==> src/rtl/dma_slot_arbiter.sv <==
// Per-color-clock DMA slot arbiter: fixed refresh/disk/audio/sprite slots,
// bitplane fetch window, copper on even slots, blitter with CPU yield.
module dma_slot_arbiter #(
  parameter logic [7:0] HPOS_LAST = 8'd226
) (
  input  logic       main_clk,
  input  logic       main_rst,
  input  logic       cck_ena,
  input  logic [7:0] hpos,
  input  logic       dma_en,
  input  logic [5:0] ch_en,
  input  logic       dsk_req,
  input  logic [3:0] aud_req,
  input  logic [7:0] spr_req,
  input  logic       bpl_req,
  input  logic       cop_req,
  input  logic       blt_req,
  input  logic       cpu_req,
  input  logic       blit_nasty,
  input  logic [7:0] ddf_start,
  input  logic [7:0] ddf_stop,
  output logic [2:0] owner,
  output logic [2:0] owner_idx,
  output logic       dbr_n
);

  localparam logic [2:0] OWN_CPU = 3'd0;
  localparam logic [2:0] OWN_REF = 3'd1;
  localparam logic [2:0] OWN_DSK = 3'd2;
  localparam logic [2:0] OWN_AUD = 3'd3;
  localparam logic [2:0] OWN_BPL = 3'd4;
  localparam logic [2:0] OWN_SPR = 3'd5;
  localparam logic [2:0] OWN_COP = 3'd6;
  localparam logic [2:0] OWN_BLT = 3'd7;

  logic [2:0] owner_d, owner_q;
  logic [2:0] idx_d, idx_q;
  logic       dbr_n_d, dbr_n_q;
  logic [1:0] blt_run_d, blt_run_q;

  logic       in_range;
  logic       ref_slot, dsk_slot, aud_slot, spr_slot, bpl_win;
  logic       dsk_ok, aud_ok, spr_ok, bpl_ok, cop_ok, blt_ok;
  logic       blt_yield;
  logic [1:0] aud_ch;
  logic [2:0] spr_no;

  always_comb begin
    aud_ch   = 2'((hpos - 8'h0f) >> 1);
    spr_no   = 3'((hpos - 8'h17) >> 2);
    in_range = hpos <= HPOS_LAST;
    ref_slot = hpos inside {8'h01, 8'h03, 8'h05, 8'h07};
    dsk_slot = hpos inside {8'h09, 8'h0b, 8'h0d};
    aud_slot = hpos[0] && hpos >= 8'h0f && hpos <= 8'h15;
    spr_slot = hpos[0] && hpos >= 8'h17 && hpos <= 8'h35;
    // start > stop naturally yields an empty window
    bpl_win  = hpos[0] && hpos >= ddf_start && hpos <= ddf_stop;

    dsk_ok = dsk_slot && dma_en && ch_en[0] && dsk_req;
    aud_ok = aud_slot && dma_en && ch_en[1] && aud_req[aud_ch];
    bpl_ok = bpl_win  && dma_en && ch_en[3] && bpl_req;
    spr_ok = spr_slot && dma_en && ch_en[2] && spr_req[spr_no];
    cop_ok = !hpos[0] && dma_en && ch_en[4] && cop_req;
    blt_ok = dma_en && ch_en[5] && blt_req;
    blt_yield = (blt_run_q == 2'd3) && !blit_nasty && cpu_req;

    owner_d   = owner_q;
    idx_d     = idx_q;
    dbr_n_d   = dbr_n_q;
    blt_run_d = blt_run_q;

    if (cck_ena) begin
      owner_d = OWN_CPU;
      idx_d   = 3'd0;
      if (in_range) begin
        if (ref_slot) begin
          owner_d = OWN_REF;
        end else if (dsk_ok) begin
          owner_d = OWN_DSK;
        end else if (aud_ok) begin
          owner_d = OWN_AUD;
          idx_d   = {1'b0, aud_ch};
        end else if (bpl_ok) begin
          owner_d = OWN_BPL;
        end else if (spr_ok) begin
          owner_d = OWN_SPR;
          idx_d   = spr_no;
        end else if (cop_ok) begin
          owner_d = OWN_COP;
        end else if (blt_ok && !blt_yield) begin
          owner_d = OWN_BLT;
        end

        if (!cpu_req || owner_d == OWN_CPU) begin
          blt_run_d = 2'd0;
        end else if (owner_d == OWN_BLT && blt_run_q != 2'd3) begin
          blt_run_d = blt_run_q + 2'd1;
        end
      end
      dbr_n_d = owner_d == OWN_CPU;
    end
  end

  always_ff @(posedge main_clk) begin
    if (main_rst) begin
      owner_q   <= OWN_CPU;
      idx_q     <= 3'd0;
      dbr_n_q   <= 1'b1;
      blt_run_q <= 2'd0;
    end else begin
      owner_q   <= owner_d;
      idx_q     <= idx_d;
      dbr_n_q   <= dbr_n_d;
      blt_run_q <= blt_run_d;
    end
  end

  assign owner     = owner_q;
  assign owner_idx = idx_q;
  assign dbr_n     = dbr_n_q;

endmodule

==> config.mk <==
export PLATFORM = ihp-sg13g2
export DESIGN_NAME = dma_slot_arbiter
export DESIGN_NICKNAME = d
export VERILOG_FILES = /design/src/rtl/dma_slot_arbiter.sv
export SDC_FILE = /design/constraint.sdc
export NUM_CORES = 1
export LEC_CHECK = 0
export BUFFER_PORTS_ARGS = -buffer_cell sg13g2_buf_2
export CORE_MARGIN = 25
export CORE_UTILIZATION = 47
export CTS_CLUSTER_DIAMETER = 50
export CTS_CLUSTER_SIZE = 7
export DETAILED_ROUTE_END_ITERATION = 8
export PLACE_DENSITY = 0.75
export RECOVER_POWER = 25
export SYNTH_ARGS = -nofsm -noshare
export SYNTH_HDL_FRONTEND = slang
export SYNTH_SLANG_ARGS = --single-unit
==> constraint.sdc <==
create_clock -name main_clk -period 1.7 [get_ports main_clk]
set_input_delay 0.17 -clock main_clk [delete_from_list [all_inputs] [get_ports main_clk]]
set_output_delay 0.17 -clock main_clk [all_outputs]
set_load 0.05 [all_outputs]
==> run_results.csv, run 1 <==
group,metric,value,unit
clocking,clk_pin_slew,40,ps
detailed_routing,wl_metal3,2.671,mm
setup_path,rr_startpoint,"blt_run_q[1]",
floorplan,die_h,123.1,µm
synthesis,synth_area_per_cell,12.68,µm²
floorplan,rows,18,
global_route,track_usage,0.05540,
min_path,hold_end,"owner_idx[0]",
place,placement.io_buffers,58,
timing,fanout_violations,0,
timing,fin_crit_sh,0.8690,
status,outcome,"finished, final reports clean",
clocking,cts_resized,0,
floorplan,taps,0,
floorplan,die_w,123.1,µm
setup_path,critical_path_class,"in -> reg",
layout,finalNetCount,325,
timing,slew-limit-headroom,0.8951,
clocking,ctsHoldBuffers,0,
timing,period_needed,1477,ps
clocking,numCtsBuffers,3,
detailed_routing,num_vias,1565,
detailed_routing,viasPerCell,5.754,
min_path,worstHoldStart,"cck_ena",
clocking,post-cts-setup-buffers,0,
clocking,cts_sinks,9,
layout,antennaDiodeCount,0,
synthesis,synth.distinct_cells,36,
place,placed_cell_area,3025,µm²
power_and_ir_drop,total_power,0.6066,mW
timing,tns,0,ps
timing,rsz0062_at_grt,"false",
detailed_routing,drt-pass1-iter-count,4,
clocking,clockBufferDepth,2,
setup_path,start_kind,"input pin",
detailed_routing,drc,0,
floorplan,pin_count,59,
timing,finClkSkew,2.891,ps
min_path,min_path_type,"in -> reg",
power_and_ir_drop,ir_worst_vdd,0.7436,mV
clocking,cts_tree,"built",
flow_run,maxCapViolCount,0,
global_route,gr-total-overflow,0,
clocking,root_buffer,"buf_4",
floorplan,initial_core_util,0.5092,
layout,final_area,3066,µm²
place,dp_cells,268,
timing,slew_violations,0,
synthesis,yosysSeqAreaShare,0.1756,
setup_path,critical_path.max_fanout,8,
timing,timing.fmax,0.6769,GHz
synthesis,synth_area,2511,µm²
detailed_routing,route.metal4.wl,102,µm
setup_path,regToRegSetupSlack,400,ps
timing,timing.hold.ws,236.3,ps
setup_path,cp_slowest_stage_delay,190,ps
global_route,grt_pass1_wl,10.00,mm
layout,drive_above_1_share,0.2353,
global_route,grt_pass1_vias,1668,
timing,setup_violations,0,
detailed_routing,drtIter0Drc,64,
layout,finalNonFillerCells,272,
place,place_congestion,0.5113,
setup_path,worstPathCellList,"buf_2, buf_1, mux2_1, mux2_1, mux2_1, and2_1, a21o_1, nor4_2, nand2_1, mux2_1",
place,hpwl,5.538,mm
synthesis,syn_inst,198,
layout,fillers,313,
synthesis,synth-seq-cells,9,
layout,area.growth.synth_to_final,22.11,%
setup_path,end_kind,"flop",
setup_path,r2r_cells,8,
global_route,grt_max_degree,9,
synthesis,synthFlopType,"dfrbpq_1",
timing,worst_slew_pin_slew,263.1,ps
setup_path,worstPathArrival,1520,ps
setup_path,cpMaxStageDelayCell,"mux2_1",
layout,final_core_util,0.6218,
setup_path,critPathRequiredTime,1740,ps
place,preCtsSetupSlack,61.70,ps
power_and_ir_drop,p_per_area,197.8,nW/µm²
global_route,antenna_found_initial,0,
clocking,clkLatencyLatePin,160,ps
floorplan,die-area,15150,µm²
clocking,h-tree-depth,1,
timing,setup_ws,222.8,ps
synthesis,ys_warn_count,1,
detailed_routing,drt_wl_total,6.242,mm
detailed_routing,ant_nets,0,
min_path,holdPathStages,3,
timing,hold_viol,0,
detailed_routing,wl_metal2,3.468,mm
setup_path,reg2reg_to,"blt_run_q[0]",
floorplan,coreArea,4932,µm²
detailed_routing,wl_per_cell,22.95,µm
power_and_ir_drop,power_leakage,124.7,nW
setup_path,crit_top_cell,"mux2_1",
-- worst max-delay path, delay by kind of cell --
family,cells,cell delay [ps]
and+or+nand+nor,3,380
buffers and inverters,2,260
AOI/OAI and AO/OA,1,130
muxes,4,580
-- report_power, final --
part           internal (mW)  switching [mW]
Combinational          0.100           0.105
Sequential             0.291         0.00177
Clock                 0.0663          0.0428
-- worst max-delay path by stage --
stage	cells past startpoint	endpoint	start	slack, ps
global route	11	blt_run_q[0]	hpos[0]	80
finish	10	blt_run_q[0]	hpos[2]	220
detailed placement	10	blt_run_q[0]	hpos[2]	60
CTS	10	blt_run_q[0]	hpos[2]	220
global placement	10	blt_run_q[0]	hpos[0]	90
floorplan	8	blt_run_q[0]	hpos[0]	380
-- routing by layer --
| metal | vias to the layer above | GRT usage | share of wire |
|---|---|---|---|
| Metal1 | 861 | - | - |
| Metal2 | 679 | 0.1419 | 0.56 |
| Metal3 | 25 | 0.08589 | 0.43 |
| Metal4 | 0 | 0 | 0.016 |
| Metal5 | - | 0 | 0 |
-- registers in the layout, indices dropped and copies added (netlist names) --
| signal | cells |
|---|---|
| owner_idx | 3 |
| blt_run_q | 2 |
| owner | 3 |
| dbr_n | 1 |
-- Yosys cell counts (2+ instances only) --
library cell,n,area [µm²]
nand3b_1,4,50.80
nor4_1,3,32.66
and2_1,8,72.58
nand2_1,16,116.1
xnor2_1,6,87.09
nor3_1,5,45.36
o21ai_1,15,136.1
and4_1,2,29.03
dfrbpq_1,9,440.9
nor2_1,15,108.9
a21oi_1,11,99.79
or2_1,2,18.14
nor4_2,3,65.32
mux2_1,16,290.3
a221oi_1,6,87.09
nand2b_1,12,108.9
nand3_1,11,99.79
buf_8,3,70.76
buf_2,3,27.22
nor2b_1,5,45.36
nand4_1,11,119.8
a21o_1,4,50.80
inv_1,11,59.88
a22oi_1,5,54.24
-- placed cells by master, fill, tap and decap left out, drive strengths merged --
cell	Yosys	final
mux4	1	1
and3	1	1
nor3	5	5
and2	9	9
a221oi	6	6
xnor2	6	6
xor2	1	1
o21ai	15	15
nor4	6	6
inv	12	13
a21oi	11	11
nand3b	4	4
or2	2	2
tiehi	1	9
nand3	11	11
or3	1	1
nand2	17	17
nor2b	6	6
a21o	4	4
nor2	15	15
nand4	11	11
buf	9	74
mux2	16	16
dfrbpq	9	9
nand2b	12	12
a22oi	5	5
and4	2	2
-- cell type report --
type / count / area (µm²) / area share
clock buffer: 3 / 43.55 / 0.01420
inverter: 12 / 67.13 / 0.02189
clock inverter: 1 / 5.443 / 0.001775
sequential: 9 / 440.9 / 0.1438
timing repair buffer: 71 / 613.3 / 0.2000
multi-input combinational: 167 / 1831 / 0.5970
tie: 9 / 65.32 / 0.02130
-- logic make-up (layout without fill, tap and decap cells) --
group,after synthesis,after routing,share of synthesized area
and+or+nand+nor,102,102,0.3873
AOI/OAI and AO/OA,41,41,0.1705
buffers and inverters,21,87,0.09249
muxes,17,17,0.1308
DFF,9,9,0.1756
xor gates and xnor gates,7,7,0.04047
other,1,9,0.002890
(Power assumes the default switching activity.)
==> inputs of run 2 (changes only) <==
Settings changed: BUFFER_PORTS_ARGS -buffer_cell sg13g2_buf_2 to not set, DONT_BUFFER_PORTS set to 1, PLACE_DENSITY 0.75 to not set.
==> run 2 against run 1 <==
  * Count of clock-buffer cells in the layout is the same
  * Combinational power shrank 39%
  * First-iteration DRC count rose by 110%
  * Design area down 20%
  * Maximum frequency increased by 11%
  * Clock power about the same
  * Register-to-register slack got worse by 30 ps
  * Non-clock buffer count fell by 69
  * Sequential cell count unchanged
  * Critical path depth shrank 2
  * Via count is 9.7% lower
  * Critical path type is now reg -> reg
==> run_results.csv, run 2 (same netlist as run 1, synthesis figures left out) <==
group,metric,value,unit
status,outcome,"finished, final reports clean",
power_and_ir_drop,total_power,0.5389,mW
detailed_routing,wl_metal2,2.926,mm
clocking,numCtsBuffers,3,
floorplan,die-area,15150,µm²
setup_path,worstPathArrival,1380,ps
floorplan,coreArea,4932,µm²
power_and_ir_drop,power_leakage,160.6,nW
global_route,grt_pass1_wl,9.468,mm
floorplan,rows,18,
power_and_ir_drop,combPwrFrac,0.232,
detailed_routing,num_vias,1413,
layout,final_core_util,0.5004,
detailed_routing,wl_per_cell,30.41,µm
power_and_ir_drop,switching_power,0.1160,mW
clocking,clockBufferDepth,2,
place,preCtsSetupSlack,232.1,ps
timing,finClkSkew,2.039,ps
detailed_routing,viasPerCell,6.961,
power_and_ir_drop,seqPwrFrac,0.561,
detailed_routing,drtIter0Drc,133,
detailed_routing,ant_nets,0,
setup_path,crit_start,"blt_run_q[1]",
setup_path,critical_path_class,"reg -> reg",
detailed_routing,wl_metal3,3.113,mm
setup_path,start_kind,"flop",
setup_path,critPathRequiredTime,1750,ps
clocking,ctsHoldBuffers,0,
min_path,min_path_type,"in -> reg",
timing,worst_slew_pin_slew,286.8,ps
power_and_ir_drop,p_per_area,218.4,nW/µm²
timing,period_needed,1327,ps
global_route,grt_max_degree,22,
power_and_ir_drop,power.share.clock,0.207,
power_and_ir_drop,sw_frac_of_total,0.2152,
floorplan,die_h,123.1,µm
detailed_routing,drt-pass1-iter-count,5,
global_route,antenna_found_initial,0,
timing,fin_crit_sh,0.7808,
setup_path,critical_path.max_fanout,5,
clocking,root_buffer,"buf_4",
clocking,cts_sinks,9,
floorplan,initial_core_util,0.5092,
global_route,gr-total-overflow,0,
timing,setup_violations,0,
floorplan,taps,0,
flow_run,maxCapViolCount,0,
timing,hold_viol,0,
layout,final_cell_mix,"16 x nand2_1, 16 x mux2_1, 15 x o21ai_1, 15 x nor2_1",
power_and_ir_drop,ir_worst_vdd,1.605,mV
timing,fanout_violations,0,
clocking,clk_pin_slew,40,ps
timing,timing.hold.ws,53.87,ps
global_route,grt_pass1_vias,1439,
clocking,cts_tree,"built",
min_path,worstHoldStart,"main_rst",
clocking,h-tree-depth,1,
global_route,track_usage,0.05383,
place,hpwl,5.349,mm
layout,finalNetCount,256,
setup_path,end_kind,"flop",
layout,antennaDiodeCount,0,
place,placement.io_buffers,0,
setup_path,rr_startpoint,"blt_run_q[1]",
timing,slew_violations,0,
timing,tns,0,ps
detailed_routing,route.metal4.wl,112,µm
detailed_routing,drt_wl_total,6.173,mm
power_and_ir_drop,power.internal,0.4228,mW
clocking,post-cts-setup-buffers,0,
place,place_congestion,0.5502,
timing,timing.fmax,0.7534,GHz
floorplan,pin_count,59,
layout,area.growth.synth_to_final,-1.734,%
timing,rsz0062_at_grt,"false",
layout,fillers,307,
floorplan,die_w,123.1,µm
timing,slew-limit-headroom,0.8856,
detailed_routing,drc,0,
clocking,clkLatencyLatePin,160,ps
timing,setup_ws,372.7,ps
layout,drive_above_1_share,0.04926,
clocking,cts_resized,0,
## run 2: cell types whose count changed in the layout (fill, tap and decap cells not counted), sizes merged
cell	delta
buf	-69
## run 2: power by group through the flow
stage	Clock, mW	Sequential, mW	Combinational, mW
after floorplan	0	0.304	0.129
after global placement	0	0.306	0.119
after detailed placement	0	0.306	0.122
after CTS	0.114	0.303	0.123
after global routing	0.122	0.303	0.138
final	0.112	0.302	0.125
## run 2: path summary, 6_finish.rpt
| path | slack (ps) | cells past startpoint | endpoint |
|---|---|---|---|
| max reg2reg | 370 | 8 | blt_run_q[0] |
| min | 50 | 1 | owner[2] |
| max | 370 | 8 | blt_run_q[0] |
| min reg2reg | 390 | 2 | blt_run_q[1] |
## run 2: area by class of cell
cell class              instances  area (µm²)  share of cell area
tie cells                       9       65.32             0.02647
clock buffers                   3       43.55             0.01765
multi-input cells             167        1831              0.7419
repair buffers                  2       14.52            0.005882
inverters                      12       67.13             0.02721
clock inverters                 1       5.443            0.002206
flip-flops and latches          9       440.9              0.1787
## run 2: per-stage QoR
stage	instance area, µm²	instances
floorplan	2569	206
global placement	2419	199
detailed placement	2419	199
CTS	2468	203
global route	2468	203
finish	2468	203
## run 2: per-layer routing
layer   vias to the layer above  global-route usage  share of wire
Metal5                        -                   0         0.0034
Metal4                        5                   0          0.018
Metal3                       44             0.09648           0.50
Metal2                      640              0.1211           0.47
Metal1                      724                   -              -
## run 2: worst max-delay path, cell delays in order, from the launching register on
cell and delay, ps:
dfrbpq_1 230, nand2_1 130, o21ai_1 160, and2_1 150
and2_1 100, nand4_1 130, nor2_1 130, nor4_1 70
mux2_1 110
==> inputs of run 3 (changes only) <==
Clock period 1.7 ns to 1.1 ns, I/O delays scaled along.
==> run 3 against run 2 <==
  * The flow now finishes with violations (setup timing)
  * Sequential share of layout area is 2.6 points lower
  * Via count is 11% higher
  * Wire length is 7.6% higher
  * Combinational power grew 89%
  * Design area increased by 17%
  * Clock skew down 1.3 ps
  * Sequential cell count unchanged
  * Non-clock buffer count rose by 48
  * Count of clock-buffer cells in the layout stayed put
  * Critical endpoint unchanged
  * Sequential power grew 53%
==> run_results.csv, run 3 (same netlist as run 1, synthesis figures left out) <==
group,metric,value,unit
status,outcome,"finished with violations",
status,failed_checks,"setup timing",
timing,slew_violations,0,
setup_path,worstPathCellList,"and2_2, buf_1, mux2_1, mux2_1, and2_1, a21o_1, nor4_2, nand2_1, mux2_1",
setup_path,critical_path.max_fanout,15,
global_route,grt_pass1_wl,10.07,mm
timing,finClkSkew,0.7341,ps
layout,finalNetCount,304,
power_and_ir_drop,power_leakage,136.3,nW
floorplan,die-area,15150,µm²
setup_path,worstPathArrival,1230,ps
clocking,numCtsBuffers,3,
timing,setup_violations,4,
layout,fillers,304,
power_and_ir_drop,ir_worst_vdd,1.413,mV
detailed_routing,num_vias,1575,
layout,ff_latch_area,442.7,µm²
timing,rsz0062_at_grt,"true",
setup_path,cpMaxStageDelayCell,"nor4_2",
setup_path,critPathRequiredTime,1150,ps
place,place_congestion,0.5561,
timing,worst_slew_pin_slew,244.0,ps
global_route,grt_pass1_vias,1587,
setup_path,crit_family,"simple AND/OR/NAND/NOR gates",
setup_path,end_kind,"flop",
layout,antennaDiodeCount,0,
timing,hold_viol,0,
timing,timing.hold.ws,4.163,ps
detailed_routing,drc,0,
detailed_routing,ant_nets,0,
place,placement.io_buffers,0,
clocking,clkLatencyLatePin,160,ps
floorplan,pin_count,59,
layout,finalNonFillerCells,251,
timing,fin_crit_sh,1.071,
layout,final_cell_mix,"42 x buf_1, 16 x mux2_1, 15 x o21ai_1, 15 x nand2_1, 13 x nor2_1",
floorplan,die_h,123.1,µm
floorplan,taps,0,
global_route,antenna_found_initial,0,
detailed_routing,drt_wl_total,6.640,mm
detailed_routing,drtIter0Drc,113,
flow_run,maxCapViolCount,0,
floorplan,coreArea,4932,µm²
layout,area.growth.synth_to_final,15.10,%
timing,timing.fmax,0.8487,GHz
timing,slew-limit-headroom,0.9027,
detailed_routing,wl_per_cell,26.45,µm
place,dp_cells,239,
power_and_ir_drop,p_per_area,301.5,nW/µm²
global_route,track_usage,0.05650,
floorplan,initial_core_util,0.5092,
clocking,cts_tree,"built",
setup_path,critical_path_class,"in -> reg",
layout,multi_input_area,1867,µm²
timing,period_needed,1178,ps
timing,setup_ws,-78.27,ps
clocking,cts_sinks,9,
layout,layout_commonest_cell,"buf_1",
setup_path,crit_top_cell,"mux2_1",
clocking,h-tree-depth,1,
setup_path,start_kind,"input pin",
place,hpwl,5.622,mm
global_route,grt_max_degree,22,
layout,final_core_util,0.5861,
setup_path,path_buf_inv,1,
floorplan,die_w,123.1,µm
clocking,clk_pin_slew,40,ps
floorplan,rows,18,
global_route,gr-total-overflow,0,
clocking,root_buffer,"buf_4",
clocking,clockBufferDepth,2,
detailed_routing,viasPerCell,6.275,
setup_path,cp_slowest_stage_delay,190,ps
timing,fanout_violations,0,
min_path,min_path_type,"in -> reg",
layout,drive_above_1_share,0.09562,
detailed_routing,drt-pass1-iter-count,4,
==> run 3: where the power goes <==
part	total, mW	switching, mW	internal, mW
sequential	0.461	0.0115	0.449
clock	0.174	0.0717	0.103
combinational	0.236	0.111	0.125
total	0.872	0.194	0.677
==> run 3: final timing paths <==
kind	cells past startpoint	from	end	slack, ps
worst min-delay path	1	main_rst	owner_idx[1]	4
worst max-delay path	9	hpos[1]	blt_run_q[0]	-80
worst min register to register	2	owner_idx[2]	owner_idx[2]	300
worst max register to register	9	blt_run_q[1]	blt_run_q[1]	-20
==> run 3: layout make-up <==
type,instances,area share
Clock buffer,3,0.01507
Multi-Input combinational cell,167,0.6460
Tie cell,9,0.02260
Inverter,12,0.02323
Sequential cell,9,0.1532
Timing Repair Buffer,50,0.1381
Clock inverter,1,0.001883
==> run 3: timing repair <==
item / 4_1_cts / 5_1_grt
pin swaps: 17 / 14
gates resized for setup: 4 / 7
hold buffers: 1 / 2
setup buffers: 2 / 3
hold endpoints to repair: 2 / 2
endpoints found under the setup margin: 4 / 9
==> run 3: per-layer routing <==
metal | wire length, µm | vias up | track usage
Metal5 | 0 | - | 0
Metal4 | 100 | 0 | 0
Metal3 | 3293 | 27 | 0.1011
Metal2 | 3245 | 727 | 0.1274
Metal1 | - | 821 | -
==> run 3: metrics by stage <==
step | cell area, µm² | power [mW] | setup TNS (ps) | setup WS (ps)
floorplan | 2584 | 0.6721 | -717.6 | -142.0
global placement | 2714 | 0.6767 | -1303 | -180.4
detailed placement | 2714 | 0.6823 | -1641 | -237.1
CTS | 2805 | 0.8601 | -69.10 | -26.83
global route | 2890 | 0.9088 | -841.1 | -150.3
finish | 2890 | 0.8715 | -159.5 | -78.27
